[config.mk]
export PLATFORM = asap7
export DESIGN_NAME = result_display_formatter
export DESIGN_NICKNAME = d
export VERILOG_FILES = /design/src/rtl/arith_pkg.sv /design/src/rtl/seg7_decoder.sv /design/src/rtl/result_display_formatter.sv
export SDC_FILE = /design/constraint.sdc
export NUM_CORES = 1
export LEC_CHECK = 0
export ABC_CLOCK_PERIOD_IN_PS = 250
export BUFFER_PORTS_ARGS = -buffer_cell BUFx2_ASAP7_75t_R
export CORE_ASPECT_RATIO = 1.25
export CORE_UTILIZATION = 47
export CORNER = BC
export DETAILED_ROUTE_END_ITERATION = 16
export GPL_ROUTABILITY_DRIVEN = 0
export PLACE_DENSITY = 0.64
export SLEW_MARGIN = 40
export SYNTH_ARGS = -nofsm -noshare
export SYNTH_HDL_FRONTEND = slang
export SYNTH_HIERARCHICAL = 1
export SYNTH_MINIMUM_KEEP_SIZE = 0
export SYNTH_SLANG_ARGS = --single-unit
export TNS_END_PERCENT = 5
[constraint.sdc]
# times in ps, capacitances in fF
create_clock -name clk -period 250 [get_ports clk]
set_input_delay 75 -clock clk [delete_from_list [all_inputs] [get_ports clk]]
set_output_delay 75 -clock clk [all_outputs]
set_load 2 [all_outputs]
[src/rtl/arith_pkg.sv]
// Shared constants for the calculator display path: seven-segment patterns
// (active-low, bit order {g,f,e,d,c,b,a}), formatter states and LED indices.
package arith_pkg;

  localparam logic [6:0] SEG_0     = 7'b1000000;
  localparam logic [6:0] SEG_1     = 7'b1111001;
  localparam logic [6:0] SEG_2     = 7'b0100100;
  localparam logic [6:0] SEG_3     = 7'b0110000;
  localparam logic [6:0] SEG_4     = 7'b0011001;
  localparam logic [6:0] SEG_5     = 7'b0010010;
  localparam logic [6:0] SEG_6     = 7'b0000010;
  localparam logic [6:0] SEG_7     = 7'b1111000;
  localparam logic [6:0] SEG_8     = 7'b0000000;
  localparam logic [6:0] SEG_9     = 7'b0010000;
  localparam logic [6:0] SEG_OFF   = 7'b1111111;
  localparam logic [6:0] SEG_MINUS = 7'b0111111;
  localparam logic [6:0] SEG_E     = 7'b0000110;
  localparam logic [6:0] SEG_R     = 7'b0101111;

  typedef enum logic [1:0] {IDLE, SHIFT, COMMIT} fmt_state_t;

  localparam int LED_DIV0 = 0;
  localparam int LED_SIGN = 1;
  localparam int LED_ZERO = 2;

endpackage

[src/rtl/seg7_decoder.sv]
// BCD nibble to active-low seven-segment pattern; non-decimal codes go dark.
module seg7_decoder
  import arith_pkg::*;
(
  input  logic [3:0] bcd,
  output logic [6:0] seg
);

  // Pure lookup from digit value to segment pattern
  always_comb begin
    case (bcd)
      4'd0:    seg = SEG_0;
      4'd1:    seg = SEG_1;
      4'd2:    seg = SEG_2;
      4'd3:    seg = SEG_3;
      4'd4:    seg = SEG_4;
      4'd5:    seg = SEG_5;
      4'd6:    seg = SEG_6;
      4'd7:    seg = SEG_7;
      4'd8:    seg = SEG_8;
      4'd9:    seg = SEG_9;
      default: seg = SEG_OFF;
    endcase
  end

endmodule

[src/rtl/result_display_formatter.sv]
// Converts each accepted result magnitude to BCD with a bit-serial double-dabble
// engine, then registers the three digit patterns and status LEDs in one step.
// A one-entry pending slot lets a new result arrive while a conversion runs.
module result_display_formatter
  import arith_pkg::*;
#(
  parameter int WIDTH         = 8,
  parameter int DIGITS        = 3,
  parameter int BLANK_LEADING = 1
) (
  input  logic             clk,
  input  logic             rst_n,
  input  logic             in_valid,
  output logic             in_ready,
  input  logic [WIDTH-1:0] in_mag,
  input  logic             in_neg,
  input  logic             in_div0,
  output logic [6:0]       hex_ones,
  output logic [6:0]       hex_tens,
  output logic [6:0]       hex_hund,
  output logic [2:0]       led_status,
  output logic             done
);

  localparam int BCD_W  = 4 * DIGITS;
  localparam int ITER_W = $clog2(WIDTH + 1);

  fmt_state_t         state, state_nxt;
  logic [ITER_W-1:0]  iter;
  logic [BCD_W-1:0]   bcd, bcd_adj;
  logic [WIDTH-1:0]   bin, cur_mag, pend_mag;
  logic               cur_neg, cur_div0, pend_neg, pend_div0, pend_full;
  logic               load_in, load_pend, do_shift, do_commit, pend_fill;
  logic [6:0]         seg_h, seg_t, seg_o, disp_h, disp_t, disp_o;
  logic [2:0]         led_nxt;
  logic               hund_zero, tens_zero, mag_zero, show_sign;

  // Add 3 to every nibble of 5 or more so the following left shift carries correctly
  function automatic logic [BCD_W-1:0] dd_adjust(input logic [BCD_W-1:0] b);
    logic [BCD_W-1:0] r;
    r = b;
    for (int i = 0; i < DIGITS; i++)
      if (b[4*i +: 4] >= 4'd5) r[4*i +: 4] = b[4*i +: 4] + 4'd3;
    return r;
  endfunction

  assign bcd_adj  = dd_adjust(bcd);
  assign in_ready = (state == IDLE) || !pend_full;

  // State register
  always_ff @(posedge clk or negedge rst_n) begin
    if (!rst_n) state <= IDLE;
    else        state <= state_nxt;
  end

  // Next-state: a commit chains straight into another conversion when work is waiting
  always_comb begin
    state_nxt = state;
    case (state)
      IDLE:    if (in_valid) state_nxt = SHIFT;
      SHIFT:   if (iter == ITER_W'(WIDTH - 1)) state_nxt = COMMIT;
      COMMIT:  state_nxt = (pend_full || in_valid) ? SHIFT : IDLE;
      default: state_nxt = IDLE;
    endcase
  end

  // Per-state control strobes; a full slot has priority over the input at commit
  always_comb begin
    load_in   = 1'b0;
    load_pend = 1'b0;
    do_shift  = 1'b0;
    do_commit = 1'b0;
    pend_fill = 1'b0;
    case (state)
      IDLE:  load_in = in_valid;
      SHIFT: begin
        do_shift  = 1'b1;
        pend_fill = in_valid && in_ready;
      end
      COMMIT: begin
        do_commit = 1'b1;
        load_pend = pend_full;
        load_in   = !pend_full && in_valid;
      end
      default: ;
    endcase
  end

  // Conversion control: iteration count and pending-slot occupancy
  always_ff @(posedge clk or negedge rst_n) begin
    if (!rst_n) begin
      iter      <= '0;
      pend_full <= 1'b0;
    end else begin
      if (load_in || load_pend) iter <= '0;
      else if (do_shift)        iter <= iter + ITER_W'(1);
      if (pend_fill)      pend_full <= 1'b1;
      else if (load_pend) pend_full <= 1'b0;
    end
  end

  // Double-dabble datapath and captured operands (data only, no reset needed)
  always_ff @(posedge clk) begin
    if (load_in) begin
      bin      <= in_mag;
      bcd      <= '0;
      cur_mag  <= in_mag;
      cur_neg  <= in_neg;
      cur_div0 <= in_div0;
    end else if (load_pend) begin
      bin      <= pend_mag;
      bcd      <= '0;
      cur_mag  <= pend_mag;
      cur_neg  <= pend_neg;
      cur_div0 <= pend_div0;
    end else if (do_shift) begin
      {bcd, bin} <= {bcd_adj[BCD_W-2:0], bin, 1'b0};
    end
    if (pend_fill) begin
      pend_mag  <= in_mag;
      pend_neg  <= in_neg;
      pend_div0 <= in_div0;
    end
  end

  seg7_decoder u_dec_hund (.bcd(bcd[11:8]), .seg(seg_h));
  seg7_decoder u_dec_tens (.bcd(bcd[7:4]),  .seg(seg_t));
  seg7_decoder u_dec_ones (.bcd(bcd[3:0]),  .seg(seg_o));

  assign hund_zero = (bcd[11:8] == 4'd0);
  assign tens_zero = (bcd[7:4] == 4'd0);
  assign mag_zero  = (cur_mag == '0);
  assign show_sign = cur_neg && !mag_zero;

  // Leading-zero blanking, minus placement and error override on the decoded digits
  always_comb begin
    disp_h = seg_h;
    disp_t = seg_t;
    disp_o = seg_o;
    if (BLANK_LEADING != 0) begin
      if (hund_zero)              disp_h = SEG_OFF;
      if (hund_zero && tens_zero) disp_t = SEG_OFF;
      if (show_sign) begin
        if (hund_zero && tens_zero) disp_t = SEG_MINUS;
        else if (hund_zero)         disp_h = SEG_MINUS;
      end
    end
    if (cur_div0) begin
      disp_h = SEG_E;
      disp_t = SEG_R;
      disp_o = SEG_R;
    end
    led_nxt           = '0;
    led_nxt[LED_DIV0] = cur_div0;
    led_nxt[LED_SIGN] = show_sign;
    led_nxt[LED_ZERO] = mag_zero && !cur_div0;
  end

  // Display registers change only at commit; done marks that cycle
  always_ff @(posedge clk or negedge rst_n) begin
    if (!rst_n) begin
      hex_hund   <= SEG_OFF;
      hex_tens   <= SEG_OFF;
      hex_ones   <= SEG_OFF;
      led_status <= '0;
      done       <= 1'b0;
    end else begin
      done <= do_commit;
      if (do_commit) begin
        hex_hund   <= disp_h;
        hex_tens   <= disp_t;
        hex_ones   <= disp_o;
        led_status <= led_nxt;
      end
    end
  end

endmodule
# After elaboration in Yosys (flattened, before gate mapping)

Memories as Yosys holds them, arrays and structs flattened. A register that Yosys moved wholly into a read port is not among the register bits.
Index checks and enable logic that the tools add are counted.
Widths: inputs -> output; s select.

Bits in registers: 72
Memory bits (read-only): 336
Memories kept: 3

Memory list:

| memory          | words | bits a word | rd ports | clocked after memory_dff | wr ports | RTL line           | text |
|---|---|---|---|---|---|---|---|
| (no name shown) | 16    | 7           | 1        | 1                        | 0        | seg7_decoder.sv:11 | `case (bcd)` |
| (no name shown) | 16    | 7           | 1        | 1                        | 0        | seg7_decoder.sv:11 |  |
| (no name shown) | 16    | 7           | 1        | 1                        | 0        | seg7_decoder.sv:11 |  |

$add $sub $neg: 4
Magnitude comparators: 3
Equality and inequality tests: 5
Mux-type cells: 41
Reduce and logical (&&, ||, !) cells: 21

Operators by type and width:

| operator            | count |
|---|---|
| $mux 7              | 10 |
| $mux 4              | 10 |
| $mux 8              | 5 |
| $ge 4x3->1 const B  | 3 |
| $mux 1              | 11 |
| $add 4x2->4 const B | 2 |
| $logic_not 4->1     | 2 |
| $logic_not 8->1     | 1 |
| $pmux 2 s3          | 1 |
| $reduce_bool 2->1   | 3 |
| $logic_and 1x1->1   | 5 |
| $add 4x1->4 const B | 1 |
| $eq 4x3->1 const B  | 1 |
| $mux 2              | 2 |
| $ne 2x2->1 const B  | 2 |
| $add 3x2->3 const B | 1 |
| $logic_not 1->1     | 3 |
| $logic_or 1x1->1    | 3 |
| $mux 3              | 1 |
| $reduce_bool 3->1   | 1 |
| $eq 2x1->1 const B  | 1 |
| $eq 2x2->1 const B  | 1 |
| $logic_not 2->1     | 1 |
| $pmux 1 s2          | 1 |
| other kinds (2)     | 2 |

# Longest topological paths before layout

Gate-level depths: netlist of the first run.

Depth after elaboration: 6
Gate-level depth with buffers: 8
Mapped depth without buffers: 6

# Hierarchy

Netlist of the first run, hierarchy kept.

Modules (own cells, without submodules):

| module                         | times used | cells an instance | area an instance (sq um) |
|---|---|---|---|
| result_display_formatter       | 1          | 334               | 47.370 |
| seg7_decoder at u_dec_hund ... | 2          | 25                | 2.785 |
| seg7_decoder at u_dec_tens     | 1          | 25                | 2.814 |

# Worst setup path after synthesis of the first run

No wires, ideal clock.

Path type: input port to flip-flop
Start: input in_valid
End: register bcd[1]
Library setup time: 15.4 ps
Data arrival time: 159.7 ps
Slack: 74.8 ps
Stages: 6
Buffers on the path: 2
Path through: INVx1 > AO21x1 > BUFx6f > AND2x4 > BUFx12f > AO32x1

Word-level cells in the longest chain between the ends: 3

RTL lines:

| element                              | RTL line                        | text |
|---|---|---|
| start, declared                      | result_display_formatter.sv:13  | `input logic in_valid,` |
| $logic_and 1x1->1                    | result_display_formatter.sv:83  | `load_in = !pend_full && in_valid;` |
| $pmux 1 s2 (*)                       | result_display_formatter.sv:74  | `case (state)` |
| $reduce_or 2->1 (no source line) (*) | --                              |  |
| end signal, assigned                 | result_display_formatter.sv:117 | `{bcd, bin} <= {bcd_adj[BCD_W-2:0], bin, 1'b0};` |
| end, declared                        | result_display_formatter.sv:30  | `logic [BCD_W-1:0] bcd, bcd_adj;` |

Mark *: on every way between the ends. The rest lies on a longest branch, timed or not.
A chain may end at the register's enable or synchronous reset.

# Worst setup path after layout of the first run

Start: register state[0]
End: output in_ready

Word-level cells in the longest chain between the ends: 2

RTL lines:

| element                | RTL line                       | text |
|---|---|---|
| start, declared        | result_display_formatter.sv:28 | `fmt_state_t state, state_nxt;` |
| start signal, assigned | result_display_formatter.sv:53 | `else state <= state_nxt;` |
| $logic_not 2->1        | result_display_formatter.sv:48 | `assign in_ready = (state == IDLE) \|\| !pend_full;` |
| $logic_or 1x1->1       | result_display_formatter.sv:48 |  |
| end, declared          | result_display_formatter.sv:14 | `output logic in_ready,` |

Every way passes these cells.

==> results of run 1 <==
[how the worst min path moves through the flow]
stage	startpoint	endpoint	slack (ps)
after floorplan	cur_mag[0]$_DFFE_PP_	cur_mag[0]$_DFFE_PP_	33
after global placement	cur_mag[5]$_DFFE_PP_	cur_mag[5]$_DFFE_PP_	34
after detailed placement	cur_mag[5]$_DFFE_PP_	cur_mag[5]$_DFFE_PP_	35
after CTS	cur_mag[5]$_DFFE_PP_	cur_mag[5]$_DFFE_PP_	35
after global routing	cur_mag[5]$_DFFE_PP_	cur_mag[5]$_DFFE_PP_	35
final	cur_mag[6]$_DFFE_PP_	cur_mag[6]$_DFFE_PP_	35
[flip-flops by register name, indices dropped and copies added, names as in the netlist, 2 cells and up]
name	flops
bcd	12
bin	8
cur_mag	8
hex_hund	7
hex_ones	7
hex_tens	7
iter	4
led_status	3
pend_mag	8
state	2
[kinds of logic (layout without fill, tap and decap cells)]
| family | count (synthesis) | after routing | synth area share [%] |
|---|---|---|---|
| DFF | 72 | 72 | 42.7 |
| other | 1 | 32 | 0.0785 |
| buffers and inverters | 90 | 124 | 10.2 |
| and+or+nand+nor | 90 | 90 | 15.6 |
| xor gates and xnor gates | 6 | 6 | 1.73 |
| AOI/OAI and AO/OA | 150 | 150 | 29.7 |
[power by group through the flow]
stage               clock [uW]  combinational [uW]  sequential (uW)
floorplan                    0                1240              913
global placement             0                1280              958
detailed placement           0                1290              962
CTS                        283                1290              946
global route               295                1350              959
finish                     279                1280              945
[cell usage after synthesis, drive strengths merged, types with 2 or more instances]
| cell type | number | area (um^2) |
|---|---|---|
| AND2 | 12 | 1.34 |
| AND3 | 7 | 0.612 |
| AND4 | 7 | 0.714 |
| AO21 | 57 | 4.99 |
| AO22 | 4 | 0.525 |
| AO32 | 7 | 0.816 |
| AOI21 | 9 | 1.05 |
| AOI211 | 3 | 0.525 |
| AOI22 | 15 | 2.19 |
| BUF | 25 | 2.70 |
| DFFASRHQN | 32 | 12.1 |
| DFFHQN | 40 | 11.7 |
| INV | 65 | 2.99 |
| NAND2 | 22 | 1.98 |
| NOR2 | 17 | 1.49 |
| OA21 | 21 | 2.14 |
| OA211 | 10 | 1.17 |
| OA22 | 3 | 0.437 |
| OA222 | 2 | 0.350 |
| OAI21 | 13 | 1.52 |
| OAI22 | 6 | 0.875 |
| OR2 | 9 | 1.05 |
| OR3 | 10 | 0.875 |
| OR4 | 5 | 0.510 |
| XNOR2 | 2 | 0.321 |
| XOR2 | 4 | 0.642 |
[area by class of cell]
type | instances | area share (%)
clock buffers | 11 | 1.89
well taps | 88 | 4.16
tie cells | 32 | 2.27
repair buffers | 43 | 5.20
clock inverters | 5 | 0.614
multi-input cells | 246 | 42.5
flip-flops and latches | 72 | 38.5
inverters | 65 | 4.84
[per-layer routing]
| metal | GRT usage (%) | share of wire, % |
|---|---|---|
| M5 | 2.35 | 2.3 |
| M3 | 15.5 | 51 |
| M7 | 0 | 0 |
| M4 | 2.21 | 6.8 |
| M2 | 15.8 | 39 |
| M6 | 0 | 0 |
[cells in the final DEF (no fill, tap or decap), types with 4 or more instances in the layout]
| cell type | Yosys | routed |
|---|---|---|
| NAND2x1 | 21 | 21 |
| AND2x2 | 7 | 7 |
| INVx1 | 60 | 60 |
| AOI21x1 | 9 | 9 |
| DFFHQNx1 | 40 | 40 |
| BUFx4 | 0 | 9 |
| XOR2x2 | 4 | 4 |
| AO21x1 | 57 | 57 |
| AOI22x1 | 15 | 15 |
| AO32x1 | 7 | 7 |
| OR3x1 | 10 | 10 |
| AO22x1 | 4 | 4 |
| OR4x1 | 5 | 5 |
| DFFASRHQNx1 | 32 | 32 |
| OA21x2 | 21 | 21 |
| AND2x4 | 5 | 5 |
| BUFx2 | 9 | 39 |
| AND3x1 | 7 | 7 |
| OAI21x1 | 13 | 13 |
| AND4x1 | 7 | 7 |
| OR2x2 | 6 | 6 |
| OA211x2 | 10 | 10 |
| OAI22x1 | 6 | 6 |
| INVx3 | 1 | 5 |
| TIEHIx1 | 1 | 32 |
| NOR2x1 | 17 | 17 |
| BUFx3 | 7 | 5 |
[worst max-delay path, cell delays in order (launching register included)]
cell and delay (ps):
DFFASRHQNx1 67, AO21x1 27, BUFx2 17
[per-stage QoR]
| stage | hold slack, ps | setup slack [ps] |
|---|---|---|
| detailed placement | 34.7 | 49.8 |
| global route | 35.5 | 10.2 |
| floorplan | 33.4 | 74.8 |
| CTS | 34.8 | 15.5 |
| finish | 34.6 | 16.5 |
| global placement | 34.4 | 51.5 |
==> metrics.md, run 1 <==
| Metric | Value |
|---|---|
| M4 WL | approximately 64 um |
| Via/cell ratio | 6.50 |
| Final slew viol count | 0 |
| Antenna Nets Post-Route | 0 |
| Final Hold Viols | 0 |
| Seq pwr share | 37.7% |
| Non-Filler Instances | 562 |
| Final net count | 482 |
| Hold Crit Class | reg -> reg |
| Worst-skew pair later-pin latency | 46 ps |
| Clock power share | 11.1% |
| Row Count | 44 |
| Drt wl/cell | 1.68 um |
| Maximum clock frequency | ~4300 MHz |
| Die area | approximately 170 um^2 |
| Resize count post-CTS | 0 |
| Syn Inst Count | 409 |
| Core Area | 115 um^2 |
| Main synth FF type | DFFHQNx1 |
| Worst-path fanout max | 8 |
| WL M3 | 485 um |
| 1st-iter DRT viols | between 90 and 100 |
| First-pass GRT wire length | 1590 um |
| Leak Pwr | 0.0340 uW |
| Die Wd | 11.7 um |
| Asr flop ratio synth | 44.4% |
| Distinct cell type count after synthesis | 37 |
| Pin count of the biggest net entering global routing | 33 |
| Port Buffers | 38 |
| Crit end category | primary output |
| Fin crit share | 93.4% |
| RR Startpoint | state[1]$_DFFE_PN0P_ |
| FF/Latch Area | 23.8 um^2 |
| Total track usage | 7.38% |
| I/O Pins | 39 |
| Comb pwr share | 51.2% |
| CTS Root Cell | BUFx4 |
| Share of cells above drive strength 1 | a little over a quarter |
| DR vias | between 3000 and 4000 |
| Critical path startpoint category | flop |
| R2r setup slk | 55 ps |
| Hold Buf Count CTS | 0 |
| WL final | between 900 and 1000 um |
| Die Y | roughly 14 um |
| FILL cells | 648 |
| Final Instance Area | about 60 um^2 |
| Register bit total from synthesis | 72 |
| Final min period | 234 ps |
| Worst Tran Pin Value | 95.8 ps |
| Req. time, crit path | 175 ps |
| VDD IR max | ~8800 uV |
| Post-DP Area | 60.2 um^2 |
| CTS tree | built |
| Starting Density | between 40% and 50% |
| Power per standard cell area | 40600 mW/mm^2 |
| Ant. Diodes | 0 |
| Syn avg cell area | 0.136 um^2 |
| Outcome | finished, final reports clean |
| Number of global-route vias before repair | 3509 |
| PnR Total Power | 2510 uW |
| Setup TNS | 0 ps |
| Sw power | roughly 990 uW |
| CTS H-tree lvls | 3 |
| Post-Syn Area | 55.8 um^2 |
| GRT Residual Overflow | 0 |
| Critical path origin | state[0]$_DFFE_PN0P_ |
| Seq/Total Area, Yosys | 42.7% |
| Setup violators final | 0 |
| DP Cell Count | 546 |
| M2 wire length | between 300 and 400 um |
| Cts bufs inserted | 9 |
| Slew margin rel. | 70.1% |
| Reg2Reg Depth | 5 |
| Post-CTS setup buffers | 0 |
| Maximum clock path buffer count | 2 |
| DR DRC count | 0 |
| Sw Ratio | between 30% and 40% |
| Internal | between 1500 and 2000 uW |
| Final core occ | 53.8% |
| CP arrival | 159 ps |
| Worst clock skew | 2.56 ps |
| Clock transition at path regs | 17 ps |
| Critical path type | reg -> out |
| RSZ-0062 raised after global routing | no |
| Area of the multi-input gates | approximately 26 um^2 |
| YS warnings | 35 |
| CP endpoint | in_ready |
| Total of max-cap violations | 0 |
| FF-to-FF End | hex_hund[2]$_DFFE_PN1P_ |
| DP HPWL | 687 um |
| Hold Path Depth | 1 |
| Area growth syn-to-layout | 10.7% |
| Router iterations before antenna repair | 3 |
| CTS Sinks | between 70 and 80 |
Power figures use the tool's default switching activity.
==> run 2, diff against run 1 <==
CTS_BUF_LIST = BUFx16f_ASAP7_75t_R   (was not set)
==> run 2 against run 1 <==
Global-route usage hardly changed. Setup slack improved by 11 ps. Critical path type unchanged. Design area is 2.9% higher. Total power is 11% higher. Critical endpoint unchanged. Largest cell class unchanged. Highest routed layer unchanged.
==> metrics.md, run 2 (synthesis results as in run 1) <==
| Metric | Value |
|---|---|
| Outcome | finished, final reports clean |
| GR Util M4 | 2.51% (+0.29 points) |
| Fin crit share | 89.1% (-4.3 points) |
| Most frequent cells in the layout | INVx1 (62), AO21x1 (57), DFFHQNx1 (40), BUFx2 (38) |
| Ant. Diodes | 0 (unchanged) |
| Core Area | 115 um^2 (unchanged) |
| Worst-path fanout max | 8 (unchanged) |
| Final Hold Viols | 0 (unchanged) |
| Worst clock skew | 4.51 ps (+1.94 ps) |
| Drt wl/cell | 1.69 um (+0.74%) |
| VDD IR max | 12000 uV (+37%) |
| Power per standard cell area | 43700 mW/mm^2 (+7.4%) |
| 1st-iter DRT viols | 96 (unchanged) |
| Resize count post-CTS | 0 (unchanged) |
| Antenna Nets Post-Route | 0 (unchanged) |
| DP Cell Count | 546 (unchanged) |
| Pin count of the biggest net entering global routing | 33 (unchanged) |
| Critical path type | reg -> out |
| Req. time, crit path | 175 ps (about the same) |
| Crit end category | primary output |
| FF/Latch Area | 23.8 um^2 (unchanged) |
| FILL cells | 637 (-1.7%) |
| Row Count | 44 (unchanged) |
| R2r setup slk | 55 ps (about the same) |
| Total track usage | 7.39% (+0.013 points) |
| Setup violators final | 0 (unchanged) |
| Hold Crit Class | reg -> reg |
| Max reg flops | 12 (unchanged) |
| Leak Pwr | 0.0360 uW (+6.1%) |
| RR Startpoint | state[1]$_DFFE_PN0P_ |
| Hold Path Depth | 1 (unchanged) |
| Final core occ | 55.3% (+1.6 points) |
| CTS tree | built |
| Worst-skew pair later-pin latency | 38 ps (-8 ps) |
| CP arrival | 148 ps (-11 ps) |
| Slew margin rel. | 69.9% (-0.12 points) |
| Area of the multi-input gates | 26.2 um^2 (unchanged) |
| CTS Sinks | 72 (unchanged) |
| Reg2Reg Depth | 5 (unchanged) |
| Final slew viol count | 0 (unchanged) |
| Maximum clock frequency | 4490 MHz (+4.9%) |
| Die area | 166 um^2 (unchanged) |
| GRT Residual Overflow | 0 (unchanged) |
| M2 usage in global routing | 15.9% (+0.13 points) |
| Post-CTS setup buffers | 0 (unchanged) |
| Maximum clock path buffer count | 2 (unchanged) |
| Die Y | 14.2 um (unchanged) |
| Gr busiest metal | M2 |
| Hold Buf Count CTS | 0 (unchanged) |
| I/O Pins | 39 (unchanged) |
| Worst Tran Pin Value | 96.2 ps (+0.396 ps) |
| DP HPWL | 687 um (unchanged) |
| Number of global-route vias before repair | 3501 (-0.23%) |
| DR vias | 3676 (+0.66%) |
| FF-to-FF End | hex_ones[1]$_DFFE_PN1P_ |
| Final net count | 482 (unchanged) |
| Commonest non-fill, non-tap cell in the layout | INVx1 |
| Share of cells above drive strength 1 | 26.6% (-0.42 points) |
| Die Wd | 11.7 um (unchanged) |
| Router iterations before antenna repair | 3 (unchanged) |
| Area growth syn-to-layout | 14.0% |
| Cts bufs inserted | 9 (unchanged) |
| WL final | 951 um (+0.74%) |
| First-pass GRT wire length | 1590 um (+0.32%) |
| RSZ-0062 raised after global routing | no |
| Top reg by flops | bcd |
| Routing usage on M3 | 15.4% (-0.056 points) |
| Port Buffers | 38 (unchanged) |
| CTS Root Cell | BUFx16f |
| Clock transition at path regs | 8 ps (-9 ps) |
| Starting Density | 48.6% (unchanged) |
| DR DRC count | 0 (unchanged) |
| Hold Path End | cur_mag[6]$_DFFE_PP_ |
| Setup TNS | 0 ps (unchanged) |
| Final min period | 223 ps (-10.8 ps) |
| Non-Filler Instances | 562 (unchanged) |
| Via/cell ratio | 6.54 (+0.66%) |
| Total of max-cap violations | 0 (unchanged) |
| CTS H-tree lvls | 3 (unchanged) |
| Critical path startpoint category | flop |
| Hold Crit Start | cur_mag[6]$_DFFE_PP_ |
[run 2: cell types whose count changed in the layout (fill, tap and decap cells not counted)]
cell and change:
BUFx2 -1, BUFx4 -9, BUFx16f +9, INVx1 +2, BUFx8 -1
[run 2: stage by stage]
stage                     power, uW  hold WS (ps)  setup slack [ps]  area [um^2]
final                          2770          34.7              27.3         63.5
after detailed placement       2250          34.7              49.8         60.2
after floorplan                2150          33.4              74.8         57.1
after CTS                      2780          34.9              26.9         63.5
after global routing           2870          35.6              23.5         63.5
after global placement         2240          34.4              51.5         60.2
[run 2: how the worst max path moves through the flow]
stage	cells past startpoint	end	from	slack, ps
after floorplan	6	bcd[1]$_SDFFE_PP0P_	in_valid	75
after global routing	2	in_ready	state[0]$_DFFE_PN0P_	23
after CTS	2	in_ready	state[0]$_DFFE_PN0P_	27
final	2	in_ready	state[0]$_DFFE_PN0P_	27
after detailed placement	5	bcd[9]$_SDFFE_PP0P_	in_valid	50
after global placement	5	bcd[9]$_SDFFE_PP0P_	in_valid	52
[run 2: critical path, cell delays in order (launching register included)]
cell and delay [ps]:
DFFASRHQNx1 64, AO21x1 27, BUFx2 17
[run 2: cell type report]
class,count,share of cell area (%)
inverters,65,4.70
well taps,88,4.04
tie cells,32,2.20
flip-flops and latches,72,37.4
repair buffers,43,5.05
clock inverters,7,0.734
multi-input cells,246,41.3
clock buffers,9,4.54
[run 2: metal layers]
metal,part of all wire [%],wire length (um)
M5,2.1,20
M2,40,377
M6,0,0
M3,51,489
M4,6.7,64
M7,0,0
[run 2: where the power goes]
group          switching, uW  internal (uW)
Sequential               182            769
Clock                    200            337
Combinational            648            638
Total                   1030           1740
==> run 3, diff against run 2 <==
CORE_ASPECT_RATIO = 0.5   (was 1.25)
==> run 3 against run 2 <==
Register-to-register slack lost 10 ps. Die area rose by 1.4%. Worst hold slack got worse by 0.060 ps. Combinational power is essentially flat. Largest cell class unchanged.
==> metrics.md, run 3 (synthesis results as in run 1) <==
| Metric | Value |
|---|---|
| Worst-skew pair later-pin latency | 38 ps (about the same) |
| Power per standard cell area | 45600 mW/mm^2 (+4.4%) |
| Most frequent cells in the layout | INVx1 (60), AO21x1 (57), DFFHQNx1 (40), BUFx2 (38) |
| Area of the multi-input gates | 26.2 um^2 (unchanged) |
| Final Hold Viols | 0 (unchanged) |
| DR DRC count | 0 (unchanged) |
| Hold Path Depth | 1 (unchanged) |
| CP arrival | 143 ps (-5 ps) |
| Setup violators final | 0 (unchanged) |
| Number of global-route vias before repair | 3348 (-4.4%) |
| CTS tree | built |
| Clock transition at path regs | 10 ps (about the same) |
| DP HPWL | 698 um (+1.6%) |
| Pre-CTS setup slack | 50.3 ps (+0.498 ps) |
| VDD IR max | 11300 uV (-5.3%) |
| Worst Tran Pin Value | 125 ps (+29.0 ps) |
| Worst clock skew | 3.63 ps (-0.878 ps) |
| Critical path type | reg -> out |
| Maximum clock frequency | 4590 MHz (+2.2%) |
| Cts bufs inserted | 9 (unchanged) |
| Final min period | 218 ps (-4.70 ps) |
| First-pass GRT wire length | 1600 um (+0.57%) |
| Top reg by flops | bcd |
| Port Buffers | 38 (unchanged) |
| Reg2Reg Depth | 5 (unchanged) |
| FF/Latch Area | 23.8 um^2 (unchanged) |
| CTS Root Cell | BUFx16f |
| Worst-path fanout max | 8 (unchanged) |
| Starting Density | 48.1% (-0.46 points) |
| Final net count | 482 (unchanged) |
| Via/cell ratio | 6.93 (+5.9%) |
| Drt wl/cell | 1.82 um (+7.5%) |
| Req. time, crit path | 175 ps (about the same) |
| Antenna Nets Post-Route | 0 (unchanged) |
| WL final | 964 um (+1.4%) |
| Slew margin rel. | 60.9% (-9.1 points) |
| Setup TNS | 0 ps (unchanged) |
| Commonest non-fill, non-tap cell in the layout | INVx1 |
| Critical path startpoint category | flop |
| Max reg flops | 12 (unchanged) |
| FF-to-FF End | hex_hund[3]$_DFFE_PN1P_ |
| Hold Crit Class | reg -> reg |
| PnR Total Power | 2900 uW (+4.4%) |
| Share of cells above drive strength 1 | 27.0% (+0.42 points) |
| Slowest-stage cell, CP | DFFASRHQNx1 |
| Critical path's largest stage delay | 65 ps (about the same) |
| Leak Pwr | 0.0372 uW (+3.2%) |
| CTS Sinks | 72 (unchanged) |
| Hold Crit Start | cur_mag[5]$_DFFE_PP_ |
| Post-CTS setup buffers | 0 (unchanged) |
| 1st-iter DRT viols | 72 (-25%) |
| I/O Pins | 39 (unchanged) |
| DR vias | 3672 (-0.11%) |
| R2r setup slk | 45 ps (-10 ps) |
| RSZ-0062 raised after global routing | no |
| Maximum clock path buffer count | 2 (unchanged) |
| Die Wd | 17.4 um (+48%) |
| Pin count of the biggest net entering global routing | 33 (unchanged) |
| Hold Path End | cur_mag[5]$_DFFE_PP_ |
| RR Startpoint | state[1]$_DFFE_PN0P_ |
| Resize count post-CTS | 0 (unchanged) |
| Core Area | 116 um^2 (+0.96%) |
| Total of max-cap violations | 0 (unchanged) |
| Row Count | 28 (-36%) |
| FILL cells | 637 (unchanged) |
| Die Y | 9.70 um (-32%) |
| Hold Buf Count CTS | 0 (unchanged) |
| Final slew viol count | 0 (unchanged) |
| Crit end category | primary output |
| GRT Residual Overflow | 0 (unchanged) |
| Die area | 169 um^2 (+1.4%) |
| Total track usage | 7.27% (-0.13 points) |
| Router iterations before antenna repair | 4 (+1) |
| CTS H-tree lvls | 3 (unchanged) |
| Outcome | finished, final reports clean |
| Area growth syn-to-layout | 14.0% (unchanged) |
| Ant. Diodes | 0 (unchanged) |
| Cell-by-cell trace of the critical path | AO21x1, BUFx2 |
| PnR worst setup slack | 32.0 ps (+4.70 ps) |
| Critical path origin | state[0]$_DFFE_PN0P_ |
| Fin crit share | 87.2% (-1.9 points) |
==> run 3: worst max path at each step <==
stage                         endpoint  cells past startpoint
6_report                      in_ready                      2
4_1_cts                       in_ready                      2
3_5_place_dp   hex_hund[5]$_DFFE_PN1P_                      5
5_1_grt                       in_ready                      2
2_1_floorplan      bcd[1]$_SDFFE_PP0P_                      6
3_3_place_gp       bcd[9]$_SDFFE_PP0P_                      5
==> run 3: report_power, final <==
part	internal, uW	switching [uW]	leakage [uW]	total (uW)
logic	641	651	0.0231	1290
registers	769	183	0.00997	952
clock network	443	210	0.00414	653
==> run 3: per-layer routing <==
| layer | part of all wire, % | up-vias | routed length [um] | GRT usage (%) |
|---|---|---|---|---|
| M1 | - | 1482 | - | - |
| M2 | 45 | 2008 | 438 | 18.4 |
| M3 | 44 | 160 | 422 | 12.6 |
| M4 | 8.7 | 22 | 84 | 3.17 |
| M5 | 1.9 | 0 | 18 | 1.57 |
| M6 | 0 | 0 | 0 | 0 |
| M7 | 0 | - | 0 | 0 |
==> run 3: worst max-delay path, delay by kind of cell, from the launching register on <==
kind	cells	cell delay (ps)
buffers and inverters	1	15
AOI/OAI and AO/OA	1	25
DFF	1	65
==> run 3: per-stage QoR <==
step / hold WS, ps / utilization (%) / instances / area [um^2]
6_report: 34.6 / 54.8 / 530 / 63.5
5_1_grt: 35.8 / 54.8 / 530 / 63.5
4_1_cts: 34.7 / 54.8 / 530 / 63.5
3_5_place_dp: 34.5 / 51.2 / 514 / 59.4
3_3_place_gp: 34.2 / 51.2 / 514 / 59.4
2_1_floorplan: 33.4 / - / 440 / 57.1
==> run 3: cell type report <==
class | instances | area share, %
tie cells | 32 | 2.20
multi-input cells | 246 | 41.3
clock inverters | 4 | 0.505
clock buffers | 12 | 6.06
repair buffers | 43 | 5.23
inverters | 65 | 4.70
flip-flops and latches | 72 | 37.4
well taps | 56 | 2.57
